$ cat src/rtl/stream_max_tracker_pkg.sv
// Shared definitions for stream_max_tracker: FSM state encodings and default sizing.
package stream_max_tracker_pkg;

    localparam int DEFAULT_W       = 2;
    localparam int DEFAULT_MAX_LEN = 16;

    typedef enum logic [1:0] {
        ST_IDLE  = 2'd0,
        ST_ACCUM = 2'd1,
        ST_HOLD  = 2'd2
    } state_e;

endpackage

$ cat src/rtl/stream_max_tracker_gt.sv
// Unsigned strict greater-than comparator, one instance per beat datapath.
module gt_comparator #(
    parameter int W = 2
) (
    input  logic [W-1:0] a,
    input  logic [W-1:0] b,
    output logic         gt
);

    assign gt = (a > b);

endmodule

$ cat src/rtl/stream_max_tracker.sv
// Scans a framed valid/ready stream and reports per-frame maximum, its first index,
// the beat count and whether the frame was force-closed at MAX_LEN.
module stream_max_tracker
    import stream_max_tracker_pkg::*;
#(
    parameter  int W       = DEFAULT_W,
    parameter  int MAX_LEN = DEFAULT_MAX_LEN,
    localparam int IW      = $clog2(MAX_LEN)
) (
    input  logic          clk,
    input  logic          rst_n,
    input  logic          in_valid,
    output logic          in_ready,
    input  logic [W-1:0]  in_data,
    input  logic          in_last,
    output logic          out_valid,
    input  logic          out_ready,
    output logic [W-1:0]  out_max,
    output logic [IW-1:0] out_index,
    output logic [IW:0]   out_count,
    output logic          out_trunc
);

    localparam int CW = IW + 1;

    state_e         state_q, state_d;
    logic [W-1:0]   max_q, max_d;
    logic [IW-1:0]  idx_q, idx_d;
    logic [CW-1:0]  cnt_q, cnt_d;
    logic           trunc_q, trunc_d;

    logic           out_valid_q, out_valid_d;
    logic [W-1:0]   out_max_q, out_max_d;
    logic [IW-1:0]  out_index_q, out_index_d;
    logic [CW-1:0]  out_count_q, out_count_d;
    logic           out_trunc_q, out_trunc_d;

    logic           accept;
    logic           gt;
    logic           close;
    logic           at_limit;
    logic [CW-1:0]  cnt_inc;

    gt_comparator #(.W(W)) u_gt (
        .a  (in_data),
        .b  (max_q),
        .gt (gt)
    );

    // Gating with rst_n keeps in_ready low for the whole reset assertion.
    assign in_ready = rst_n && (state_q != ST_HOLD);
    assign accept   = in_valid && in_ready;
    assign cnt_inc  = cnt_q + CW'(1);
    assign at_limit = (cnt_inc == CW'(MAX_LEN));

    always_comb begin
        state_d     = state_q;
        max_d       = max_q;
        idx_d       = idx_q;
        cnt_d       = cnt_q;
        trunc_d     = trunc_q;
        out_valid_d = out_valid_q;
        out_max_d   = out_max_q;
        out_index_d = out_index_q;
        out_count_d = out_count_q;
        out_trunc_d = out_trunc_q;
        close       = 1'b0;

        case (state_q)
            ST_IDLE: begin
                if (accept) begin
                    max_d   = in_data;
                    idx_d   = '0;
                    cnt_d   = CW'(1);
                    trunc_d = 1'b0;
                    close   = in_last;
                    state_d = in_last ? ST_HOLD : ST_ACCUM;
                end
            end
            ST_ACCUM: begin
                if (accept) begin
                    // Strict compare so a tie keeps the earlier index.
                    if (gt) begin
                        max_d = in_data;
                        idx_d = cnt_q[IW-1:0];
                    end
                    cnt_d   = cnt_inc;
                    trunc_d = !in_last && at_limit;
                    close   = in_last || at_limit;
                    state_d = close ? ST_HOLD : ST_ACCUM;
                end
            end
            ST_HOLD: begin
                if (out_ready) begin
                    out_valid_d = 1'b0;
                    state_d     = ST_IDLE;
                end
            end
            default: state_d = ST_IDLE;
        endcase

        // The closing beat is folded in before the result is captured.
        if (close) begin
            out_valid_d = 1'b1;
            out_max_d   = max_d;
            out_index_d = idx_d;
            out_count_d = cnt_d;
            out_trunc_d = trunc_d;
        end
    end

    always_ff @(posedge clk or negedge rst_n) begin
        if (!rst_n) begin
            state_q     <= ST_IDLE;
            max_q       <= '0;
            idx_q       <= '0;
            cnt_q       <= '0;
            trunc_q     <= 1'b0;
            out_valid_q <= 1'b0;
            out_max_q   <= '0;
            out_index_q <= '0;
            out_count_q <= '0;
            out_trunc_q <= 1'b0;
        end else begin
            state_q     <= state_d;
            max_q       <= max_d;
            idx_q       <= idx_d;
            cnt_q       <= cnt_d;
            trunc_q     <= trunc_d;
            out_valid_q <= out_valid_d;
            out_max_q   <= out_max_d;
            out_index_q <= out_index_d;
            out_count_q <= out_count_d;
            out_trunc_q <= out_trunc_d;
        end
    end

    assign out_valid = out_valid_q;
    assign out_max   = out_max_q;
    assign out_index = out_index_q;
    assign out_count = out_count_q;
    assign out_trunc = out_trunc_q;

endmodule
$ cat config.mk
export PLATFORM = ihp-sg13g2
export DESIGN_NAME = stream_max_tracker
export DESIGN_NICKNAME = d
export VERILOG_FILES = /design/src/rtl/stream_max_tracker_pkg.sv /design/src/rtl/stream_max_tracker_gt.sv /design/src/rtl/stream_max_tracker.sv
export SDC_FILE = /design/constraint.sdc
export NUM_CORES = 1
export LEC_CHECK = 0
export BUFFER_PORTS_ARGS = -buffer_cell sg13g2_buf_2
export CORE_UTILIZATION = 45
export CTS_CLUSTER_DIAMETER = 200
export DETAILED_ROUTE_END_ITERATION = 8
export MAX_ROUTING_LAYER = Metal4
export PLACE_DENSITY = 0.78
export SLEW_MARGIN = 20
export SYNTH_ARGS = -nofsm -noshare
export SYNTH_HDL_FRONTEND = slang
export SYNTH_SLANG_ARGS = --single-unit
export TNS_END_PERCENT = 1
$ cat constraint.sdc
create_clock -name clk -period 1.25 [get_ports clk]
set_clock_uncertainty 0.1 [all_clocks]
set_input_delay 0.0625 -clock clk [delete_from_list [all_inputs] [get_ports clk]]
set_output_delay 0.0625 -clock clk [all_outputs]
set_load 0.02 [all_outputs]
$ cat ihp-sg13g2_excerpts/config.mk
# Some lines of ihp-sg13g2/config.mk
# A value set with ?= is a default, which the design's own settings replace.
export DONT_USE_CELLS += \
sg13g2_lgcp_1 \
sg13g2_sighold \
sg13g2_slgcp_1 \
sg13g2_dfrbp_2
export CORE_MARGIN ?= 17.5
export PLACE_DENSITY ?= 0.65
export MIN_ROUTING_LAYER    ?= Metal2
export MAX_ROUTING_LAYER    ?= Metal5
$ cat ihp-sg13g2_excerpts/tech.lef
# Some lines of ihp-sg13g2/lef/sg13g2_tech.lef
LAYER Metal2
  TYPE ROUTING ;
  DIRECTION VERTICAL ;
  PITCH 0.48 ;
  WIDTH 0.20 ;
END Metal2
LAYER Metal3
  TYPE ROUTING ;
  DIRECTION HORIZONTAL ;
  PITCH 0.42 ;
  WIDTH 0.20 ;
END Metal3
LAYER Metal4
  TYPE ROUTING ;
  DIRECTION VERTICAL ;
  PITCH 0.48 ;
  WIDTH 0.20 ;
END Metal4
LAYER Metal5
  TYPE ROUTING ;
  DIRECTION HORIZONTAL ;
  PITCH 0.42 ;
  WIDTH 0.20 ;
END Metal5
# Some lines of ihp-sg13g2/lef/sg13g2_stdcell.lef
SITE CoreSite
  CLASS CORE ;
  SIZE 0.48 BY 3.78 ;
END CoreSite
$ cat ihp-sg13g2_excerpts/setRC.tcl
# Some lines of ihp-sg13g2/setRC.tcl
# kohm/um and pF/um, for estimates until the routed wires are extracted.
set_layer_rc -layer Metal2 -resistance 2.53519E-03 -capacitance 1.69121E-04
set_layer_rc -layer Metal3 -resistance 1.54329E-03 -capacitance 1.82832E-04
set_layer_rc -layer Metal4 -resistance 6.31424E-04 -capacitance 1.66454E-04
set_layer_rc -layer Metal5 -resistance 6.84051E-04 -capacitance 8.57431E-05
set_wire_rc -signal -resistance 2.07259E-03 -capacitance 1.73072E-04
set_wire_rc -clock -resistance 2.48603E-03 -capacitance 1.44812E-04
$ cat ihp-sg13g2_excerpts/cells.lib
/* Excerpt of the cell library that the flow read, with its values unchanged. Cells: for some kinds
   of gate, the type with the most instances after synthesis. Some cells of the worst setup path
   after synthesis are included. Some of that path's arcs have their delay table, in full. Other
   cells, attributes and tables are omitted. */
/* ihp-sg13g2/lib/sg13g2_stdcell_typ_1p20V_25C.lib */
library (sg13g2_stdcell_typ_1p20V_25C) {
  delay_model : table_lookup;
  capacitive_load_unit (1,pf);
  leakage_power_unit : "1pW";
  time_unit : "1ns";
  voltage_unit : "1V";
  input_threshold_pct_fall : 50;
  input_threshold_pct_rise : 50;
  nom_temperature : 25;
  nom_voltage : 1.2;
  output_threshold_pct_fall : 50;
  output_threshold_pct_rise : 50;
  slew_lower_threshold_pct_fall : 20;
  slew_lower_threshold_pct_rise : 20;
  slew_upper_threshold_pct_fall : 80;
  slew_upper_threshold_pct_rise : 80;
  operating_conditions (sg13g2_stdcell_typ_1p20V_25C) {
    process : 1;
    temperature : 25;
    voltage : 1.2;
  }
  lu_table_template (TIMING_DELAY_7x7ds1) {
    variable_1 : input_net_transition;
    variable_2 : total_output_net_capacitance;
  }
  cell (sg13g2_buf_4) {
    area : 14.5152;
    pin (X) {
      direction : "output";
      function : "A";
      max_capacitance : 1.2;
      timing () {
        related_pin : "A";
        timing_sense : positive_unate;
        timing_type : combinational;
        cell_fall (TIMING_DELAY_7x7ds1) {
          index_1 ("0.0186, 0.0966, 0.174, 0.3294, 0.6408, 1.263, 2.5074");
          index_2 ("0.001, 0.0936, 0.156, 0.2592, 0.432, 0.72, 1.2");
          values ( \
            "0.0624446, 0.126646, 0.162059, 0.219971, 0.3164, 0.47678, 0.744084", \
            "0.0998451, 0.165055, 0.200625, 0.258456, 0.354944, 0.515315, 0.782426", \
            "0.124525, 0.191821, 0.227359, 0.285247, 0.381483, 0.541902, 0.809068", \
            "0.159644, 0.231784, 0.267445, 0.325087, 0.421314, 0.581694, 0.848629", \
            "0.206049, 0.287523, 0.324136, 0.381138, 0.476863, 0.636349, 0.903047", \
            "0.260422, 0.356317, 0.393672, 0.451581, 0.546171, 0.704788, 0.970741", \
            "0.316414, 0.433542, 0.476436, 0.536923, 0.632485, 0.792146, 1.05667" \
          );
        }
      }
    }
    pin (A) {
      direction : "input";
      capacitance : 0.00370215;
    }
  }
  cell (sg13g2_dfrbpq_1) {
    area : 48.9888;
    cell_leakage_power : 510.516;
    pin (Q) {
      direction : "output";
      function : "IQ";
      max_capacitance : 0.3;
      timing () {
        related_pin : "CLK";
        timing_sense : non_unate;
        timing_type : rising_edge;
        cell_fall (TIMING_DELAY_7x7ds1) {
          index_1 ("0.0186, 0.0966, 0.174, 0.3294, 0.6408, 1.263, 2.5074");
          index_2 ("0.001, 0.0234, 0.039, 0.0648, 0.108, 0.18, 0.3");
          values ( \
            "0.154285, 0.209118, 0.243731, 0.300859, 0.396453, 0.555453, 0.820278", \
            "0.191894, 0.246853, 0.281603, 0.338701, 0.434144, 0.593605, 0.857955", \
            "0.217177, 0.272107, 0.306819, 0.363899, 0.459339, 0.618299, 0.883161", \
            "0.253708, 0.308658, 0.343414, 0.400468, 0.495945, 0.654813, 0.919667", \
            "0.304544, 0.359502, 0.394272, 0.451322, 0.546755, 0.705678, 0.97054", \
            "0.373717, 0.428682, 0.463415, 0.520528, 0.615938, 0.774976, 1.03977", \
            "0.460282, 0.51517, 0.549932, 0.607023, 0.702482, 0.861511, 1.12629" \
          );
        }
      }
    }
    pin (CLK) {
      direction : "input";
      capacitance : 0.00276968;
    }
    pin (D) {
      direction : "input";
      capacitance : 0.00141962;
    }
    pin (RESET_B) {
      direction : "input";
      capacitance : 0.00508666;
    }
    ff (IQ,IQN) {
      clear : "RESET_B'";
      clocked_on : "CLK";
      next_state : "D";
    }
  }
  cell (sg13g2_inv_1) {
    area : 5.4432;
    cell_leakage_power : 63.0032;
    pin (Y) {
      direction : "output";
      function : "!(A)";
      max_capacitance : 0.3;
    }
    pin (A) {
      direction : "input";
      capacitance : 0.00286745;
    }
  }
  cell (sg13g2_mux2_1) {
    area : 18.144;
    cell_leakage_power : 246.339;
    pin (X) {
      direction : "output";
      function : "(!S*A0)+(S*A1)";
      max_capacitance : 0.3;
    }
    pin (A0) {
      direction : "input";
      capacitance : 0.00278055;
    }
    pin (A1) {
      direction : "input";
      capacitance : 0.00288461;
    }
    pin (S) {
      direction : "input";
      capacitance : 0.00505031;
    }
  }
  cell (sg13g2_nand2_1) {
    area : 7.2576;
    cell_leakage_power : 81.2456;
    pin (Y) {
      direction : "output";
      function : "!(A*B)";
      max_capacitance : 0.3;
    }
    pin (A) {
      direction : "input";
      capacitance : 0.00288593;
    }
    pin (B) {
      direction : "input";
      capacitance : 0.00297812;
    }
  }
  cell (sg13g2_nor3_2) {
    area : 16.3296;
    pin (Y) {
      direction : "output";
      function : "!(A+B+C)";
      max_capacitance : 0.6;
      timing () {
        related_pin : "A";
        timing_sense : negative_unate;
        timing_type : combinational;
        cell_rise (TIMING_DELAY_7x7ds1) {
          index_1 ("0.0186, 0.0966, 0.174, 0.3294, 0.6408, 1.263, 2.5074");
          index_2 ("0.001, 0.0468, 0.078, 0.1296, 0.216, 0.36, 0.6");
          values ( \
            "0.0698204, 0.274513, 0.411829, 0.638429, 1.01783, 1.65016, 2.70379", \
            "0.0948904, 0.301871, 0.439684, 0.66699, 1.04692, 1.67923, 2.73304", \
            "0.109775, 0.323608, 0.461461, 0.688967, 1.06903, 1.70201, 2.75691", \
            "0.128533, 0.362803, 0.502901, 0.731004, 1.11134, 1.74478, 2.79978", \
            "0.149125, 0.428172, 0.57874, 0.814054, 1.19694, 1.83053, 2.88534", \
            "0.168562, 0.527175, 0.698296, 0.957682, 1.35908, 2.00138, 3.05584", \
            "0.199321, 0.666973, 0.881741, 1.18385, 1.63132, 2.31513, 3.39595" \
          );
        }
      }
    }
    pin (A) {
      direction : "input";
      capacitance : 0.00575969;
    }
    pin (B) {
      direction : "input";
      capacitance : 0.0057518;
    }
    pin (C) {
      direction : "input";
      capacitance : 0.00557185;
    }
  }
  cell (sg13g2_o21ai_1) {
    area : 9.072;
    cell_leakage_power : 126.64;
    pin (Y) {
      direction : "output";
      function : "!((A1+A2)*B1)";
      max_capacitance : 0.3;
    }
    pin (A1) {
      direction : "input";
      capacitance : 0.00337155;
    }
    pin (A2) {
      direction : "input";
      capacitance : 0.0033406;
    }
    pin (B1) {
      direction : "input";
      capacitance : 0.00320963;
    }
  }
}
### Yosys cells after proc, flatten, opt, wreduce, memory -nomap -nowiden

Index checks and enable logic that the tools add are counted.

* add/subtract/negate cells: 1
* $mul: 0
* divide/modulo/power cells: 0
* magnitude comparators: 1
* eq/ne operators: 7
* shift operators: 0
* multiplexer cells: 26
* bitwise logic cells: 0
* reduce and logical (&&, ||, !) cells: 10

Operators by type and width (number)
* $mux 2: 8
* $mux 4: 3
* $mux 5: 2
* $pmux 5 s2: 1
* $ne 2x2->1 const B: 4
* $pmux 4 s2: 1
* $mux 1: 7
* $pmux 2 s3: 1
* $add 5x1->5 const B: 1
* $eq 5x5->1 const B: 1
* $pmux 1 s2: 2
* $pmux 2 s2: 1
* $reduce_bool 2->1: 2
* $logic_and 1x1->1: 3
* $reduce_and 3->1: 1
* $eq 2x1->1 const B: 1
* $eq 2x2->1 const B: 1
* $gt 2x2->1: 1
* $logic_not 2->1: 1
* $reduce_and 2->1: 1
* $logic_not 1->1: 1
* $logic_or 1x1->1: 1

* bits in registers: 27
* latch bits: 0
* bits in writable memories: 0
* bits in read-only memories: 0
* input bits: 7
* output and inout bits: 14
* word-level logic and storage cells: 55
* memories kept: 0

### Longest topological paths before layout

* depth after elaboration: 7
* depth in mapped cells: 6
* gate-level depth less buffers: 5

### Cells and area by module

From an unflattened synthesis, not the netlist that was laid out.

* cells, all modules: 112
* area total of the unflattened synthesis: 2177.2 um^2

By module, submodules not included
* stream_max_tracker: times used 1, cells an instance 108, area an instance 2140.9 um^2, seq. area each 1273.7 um^2
* gt_comparator: times used 1, cells an instance 4, area an instance 36.3 um^2, seq. area each 0.0 um^2

### Least setup slack after synthesis

No wires, ideal clock.

* path type: reg2reg
* from: reg state_q[1]
* to: reg out_count_q[0] (netlist: out_count[0])
* setup time: 119 ps
* data arrival time: 807 ps
* data required time: 1031 ps
* slack: 225 ps
* cell stages (with the launch flop): 7
* buffers on the path: 2
* period minus slack after synthesis: 1025 ps
* path through: dfrbpq_1 > nand3b_1 > buf_4 > nor3_2 > nor2_2 > buf_4 > mux2_1

* word-level cells in the longest chain between the ends: 5
* elaborated cells between the ends (all ways): 11
* classes of those cells: eq/ne: 2; mux: 6; reduce/logical: 3

RTL lines
* from (decl): line stream_max_tracker.sv:26 `state_e state_q, state_d;`
* from (signal assigned): line stream_max_tracker.sv:125 `state_q <= state_d;`
* $ne 2x2->1: line stream_max_tracker.sv:51 `assign in_ready = rst_n && (state_q != ST_HOLD);`
* $logic_and 1x1->1: line stream_max_tracker.sv:51
* $logic_and 1x1->1: line stream_max_tracker.sv:52 `assign accept = in_valid && in_ready;`
* $mux 5 (tied with other cells): line stream_max_tracker.sv:81 `if (accept) begin`
* $pmux 5 s2 or $pmux 1 s2 (tied branches): line stream_max_tracker.sv:69 `case (state_q)`
* to (signal assigned): line stream_max_tracker.sv:133 `out_count_q <= out_count_d;`
* to (decl): line stream_max_tracker.sv:35 `logic [CW-1:0] out_count_q, out_count_d;`

Parallel ways exist; a longest one is shown, timed or not.
A chain may end at the register's enable or synchronous reset.

### Final worst setup path

* from: reg state_q[1]
* to: reg out_count_q[2] (netlist: out_count[2])

* word-level cells in the longest chain between the ends: 5
* elaborated cells between the ends (all ways): 11
* classes of those cells: eq/ne: 2; mux: 6; reduce/logical: 3

RTL lines
* $ne 2x2->1: line stream_max_tracker.sv:51
* $logic_and 1x1->1: line stream_max_tracker.sv:51
* $logic_and 1x1->1: line stream_max_tracker.sv:52
* $mux 5 (on tied branches): line stream_max_tracker.sv:81, stream_max_tracker.sv:71
* $pmux 5 s2 *: line stream_max_tracker.sv:69
* via cnt_d[2]: line stream_max_tracker.sv:29 `logic [CW-1:0] cnt_q, cnt_d;`

Mark *: on every way through the listed nets, which the timed path passes. The rest lies on a longest branch.

### Use of the excerpt's cells after synthesis

Instances and area
* dfrbpq_1: number 26, area of all instances 1273.7 um^2
* o21ai_1: number 15, area of all instances 136.1 um^2
* nand2_1: number 15, area of all instances 108.9 um^2
* mux2_1: number 10, area of all instances 181.4 um^2
* inv_1: number 8, area of all instances 43.5 um^2
* buf_4: number 2, area of all instances 29.0 um^2
* nor3_2: number 1, area of all instances 16.3 um^2
* other types (16): number 44, area of all instances 431.8 um^2
* all cells: number 121, area of all instances 2220.8 um^2

### Cell delays on the worst setup path before layout

No wires, ideal clock.

* path type: reg2reg
* clock arrival at the launching flip-flop: 0.0000 ns

Arc by arc
* dfrbpq_1: timing arc CLK -> Q, transitions rise -> fall, slew at the input 0.0000 ns, fanout 4, output load 0.0113 pF, cell delay 0.1705 ns, output arrival 0.1705 ns
* nand3b_1: timing arc A_N -> Y, transitions fall -> fall, slew at the input 0.0440 ns, fanout 1, output load 0.0036 pF, cell delay 0.1021 ns, output arrival 0.2725 ns
* buf_4: timing arc A -> X, transitions fall -> fall, slew at the input 0.0576 ns, fanout 10, output load 0.0367 pF, cell delay 0.1060 ns, output arrival 0.3786 ns
* nor3_2: timing arc A -> Y, transitions fall -> rise, slew at the input 0.0433 ns, fanout 2, output load 0.0093 pF, cell delay 0.1149 ns, output arrival 0.4935 ns
* nor2_2: timing arc A -> Y, transitions rise -> fall, slew at the input 0.1096 ns, fanout 3, output load 0.0136 pF, cell delay 0.0767 ns, output arrival 0.5702 ns
* buf_4: timing arc A -> X, transitions fall -> fall, slew at the input 0.0497 ns, fanout 10, output load 0.0435 pF, cell delay 0.1070 ns, output arrival 0.6772 ns
* mux2_1: timing arc S -> X, transitions fall -> rise, slew at the input 0.0480 ns, fanout 1, output load 0.0014 pF, cell delay 0.1294 ns, output arrival 0.8066 ns

* data arrival time: 0.8066 ns
* data required time: 1.0312 ns
* slack: 0.2246 ns

==> flow_summary_export.csv <==
group,metric,value,unit
drt,routed-via-count,1035,
floorplan,fp.dieH,105.3,µm
clock_network,cts.sinks,26,
synthesis,yosysSeqAreaShare,0.5735,
timing,worstMarginPinSlew,0.2266,ns
synthesis,synthTopCellsByArea,"dfrbpq_1, mux2_1, o21ai_1",
final_layout,layout_commonest_cell,"dfrbpq_1",
synthesis,synth_area,2221,µm²
timing,fin_crit_sh,0.9909,
floorplan,rows,18,
worst_hold_path,hold_class,"in -> reg",
clock_network,clock_latency,0.19,ns
pwr,p_sw,0.6408,mW
floorplan,coreArea,4736,µm²
synthesis,ys_warn_count,1,
setup_path,required,1.23,ns
timing,hold_viol,0,
timing,timing.final.ws_setup,0.01135,ns
synthesis,syn-instance-count,121,
pwr,power_frac_clock,0.123,
synthesis,synthXorXnorAreaFrac,0.006536,
synthesis,synth_top_area_frac,0.5735,
pwr,intPower,1.960,mW
drt,drtPass1Iterations,4,
final_layout,multi_input_area,865.5,µm²
pwr,ir_drop,0.01250,V
timing,drv_slew,0,
drt,avgRoutedWirePerCell,22.72,µm
floorplan,die_w,105.3,µm
pwr,seqPwrFrac,0.636,
placed_design,gp_congestion,0.6132,
drt,wl_metal2,2020,µm
drt,drtIter0Drc,106,
setup_path,crit_type,"reg -> reg",
timing,finalSetupViolations,0,
clock_network,cts_tree,"done",
final_layout,fin_cells,169,
placed_design,dp_cells,152,
floorplan,well_tap_count,0,
clock_network,cts_buffer_depth,2,
drt,wl_metal3,1685,µm
final_layout,layout_common_cells,"dfrbpq_1, buf_2, buf_1",
drt,finalWirelength,3839,µm
timing,fmax,807.3,MHz
clock_network,clkTransAtPathRegs,0.05,ns
clock_network,numCtsBuffers,5,
pwr,p_comb_frac,0.241,
pwr,sw_frac_of_total,0.2463,
pwr,powerDensity,964.1,nW/µm²
drt,final_antenna_net_count,0,
timing,drv_fanout,0,
setup_path,start_kind,"flop",
pwr,total_leakage_power,143.9,nW
placed_design,io_buffers,20,
setup_path,worstPathArrival,1.22,ns
final_layout,diodes,0,
grt,grt_usage,0.06954,
final_layout,drive_gt1_frac,0.2012,
drt,via_per_inst,6.124,
synthesis,synthMuxAreaShare,0.08170,
final_layout,fill_cells,256,
clock_network,cts_root_buffer,"buf_4",
grt,first_global_vias,1062,
placed_design,hpwlAfterDp,2827,µm
grt,grt_pass1_wl,6170,µm
outcome,status,"complete, no violations",
synthesis,synth_simple_gate_area_frac,0.2124,
floorplan,ios,21,
synthesis,synth_compound_area_frac,0.08578,
final_layout,nets,176,
grt,gr-total-overflow,0,
floorplan,start_util,0.4690,
timing,relSlewSlack,0.9096,
synthesis,synth_comb_area_leader,"simple AND/OR/NAND/NOR gates",
drt,metal4WireLength,133,µm
clock_network,htree_levels,2,
grt,grt_max_degree,9,
timing,fin_crit,1.239,ns
synthesis,synth_top_area_cell,"dfrbpq_1",
setup_path,cp-end-kind,"flop",
final_layout,ff_latch_area,1276,µm²
timing,finalSetupTns,0,ns
synthesis,avgSynthCellArea,18.35,µm²
setup_path,crit_fanout,4,
final_layout,area_growth,21.49,%
synthesis,ys_ff_latch,26,
synthesis,syn-num-nets,128,
synthesis,yosysUniqueCellTypes,23,
placed_design,place_ws,0.05943,ns
flow_run,cap_violations,0,
floorplan,die_area,11080,µm²
drt,drc_errors,0,
grt,antenna_found_initial,0,
## logic make-up (layout without fill, tap and decap cells)
group                     after synthesis  after routing
AOI/OAI and AO/OA                      20             20
xor gates and xnor gates                1              1
buffers and inverters                  12             60
DFF                                    26             26
muxes                                  10             10
and+or+nand+nor                        52             52
## worst paths after layout
path	startpoint	endpoint	slack [ns]	depth (start not counted)
hold reg to reg	out_valid$_DFFE_PN0P_	out_valid$_DFFE_PN0P_	0.20	2
setup reg to reg	state_q[1]$_DFFE_PN0P_	out_count[2]$_DFFE_PN0P_	0.01	9
max in group asynchronous	rst_n	cnt_q[0]$_DFF_PN0_	0.40	4
min in group asynchronous	rst_n	out_count[0]$_DFFE_PN0P_	0.17	2
setup / recovery	state_q[1]$_DFFE_PN0P_	out_count[2]$_DFFE_PN0P_	0.01	9
hold / removal	in_last	out_trunc$_DFFE_PN0P_	0.02	4
## registers in the layout, summed over array words and instances, names as in the netlist
| name | cells |
|---|---|
| cnt_q | 5 |
| out_max | 2 |
| out_trunc | 1 |
| state_q | 2 |
| idx_q | 4 |
| out_index | 4 |
| max_q | 2 |
| out_count | 5 |
| out_valid | 1 |
## final cells by class
class | instances | area share
multi-input combinational | 83 | 0.3208
inverter | 8 | 0.01614
clock inverter | 2 | 0.004035
sequential | 26 | 0.4728
timing repair buffer | 45 | 0.1594
clock buffer | 5 | 0.02690
## power groups by stage
| stage | Clock, mW | Combinational [mW] | Sequential (mW) |
|---|---|---|---|
| global placement | 0 | 0.598 | 1.65 |
| CTS | 0.326 | 0.622 | 1.65 |
| finish | 0.321 | 0.627 | 1.65 |
| global route | 0.357 | 0.692 | 1.68 |
| floorplan | 0 | 0.279 | 1.74 |
| detailed placement | 0 | 0.613 | 1.66 |
## Yosys cell counts
| cell type | count |
|---|---|
| and2_1 | 2 |
| nor3_1 | 3 |
| nor2b_1 | 1 |
| o21ai_1 | 15 |
| buf_1 | 1 |
| nor2_1 | 7 |
| or2_1 | 1 |
| inv_1 | 8 |
| nand4_1 | 9 |
| nand2b_1 | 3 |
| nand2_1 | 15 |
| dfrbpq_1 | 26 |
| nand3_1 | 4 |
| nand3b_1 | 3 |
| buf_4 | 2 |
| nor3_2 | 1 |
| mux2_1 | 10 |
| a21o_1 | 1 |
| nor2_2 | 3 |
| a21oi_1 | 3 |
| xnor2_1 | 1 |
| buf_2 | 1 |
| a221oi_1 | 1 |
## repair_timing
item,CTS,global route
hold buffers,3,0
setup buffers,0,7
setup endpoints to repair,0,10
resized for setup,0,4
endpoints found under the hold margin,3,0
## routing by layer
layer   vias up  share of wire  global-route usage
Metal3       26           0.44             0.08048
Metal4        0          0.035                   0
Metal5        -              0                   -
Metal1      539              -                   -
Metal2      470           0.53              0.1244
## metrics by stage
stage,power (mW),cell area (µm²),hold slack [ns],util
2_1_floorplan,2.019,2221,0.04451,-
3_3_place_gp,2.252,2498,0.1106,0.5276
3_5_place_dp,2.275,2498,0.1195,0.5276
4_1_cts,2.600,2631,0.01171,0.5556
5_1_grt,2.727,2698,0.04250,0.5697
6_report,2.601,2698,0.02063,0.5697
## worst max-delay path, stage by stage, from the launching register on
cell,delay [ns]
dfrbpq_2,0.20
nand3b_1,0.18
buf_1,0.11
buf_1,0.07
buf_1,0.07
buf_1,0.07
buf_1,0.09
nand2_1,0.05
o21ai_1,0.07
mux2_1,0.13
Note: power is estimated with default switching activity, not from simulation.
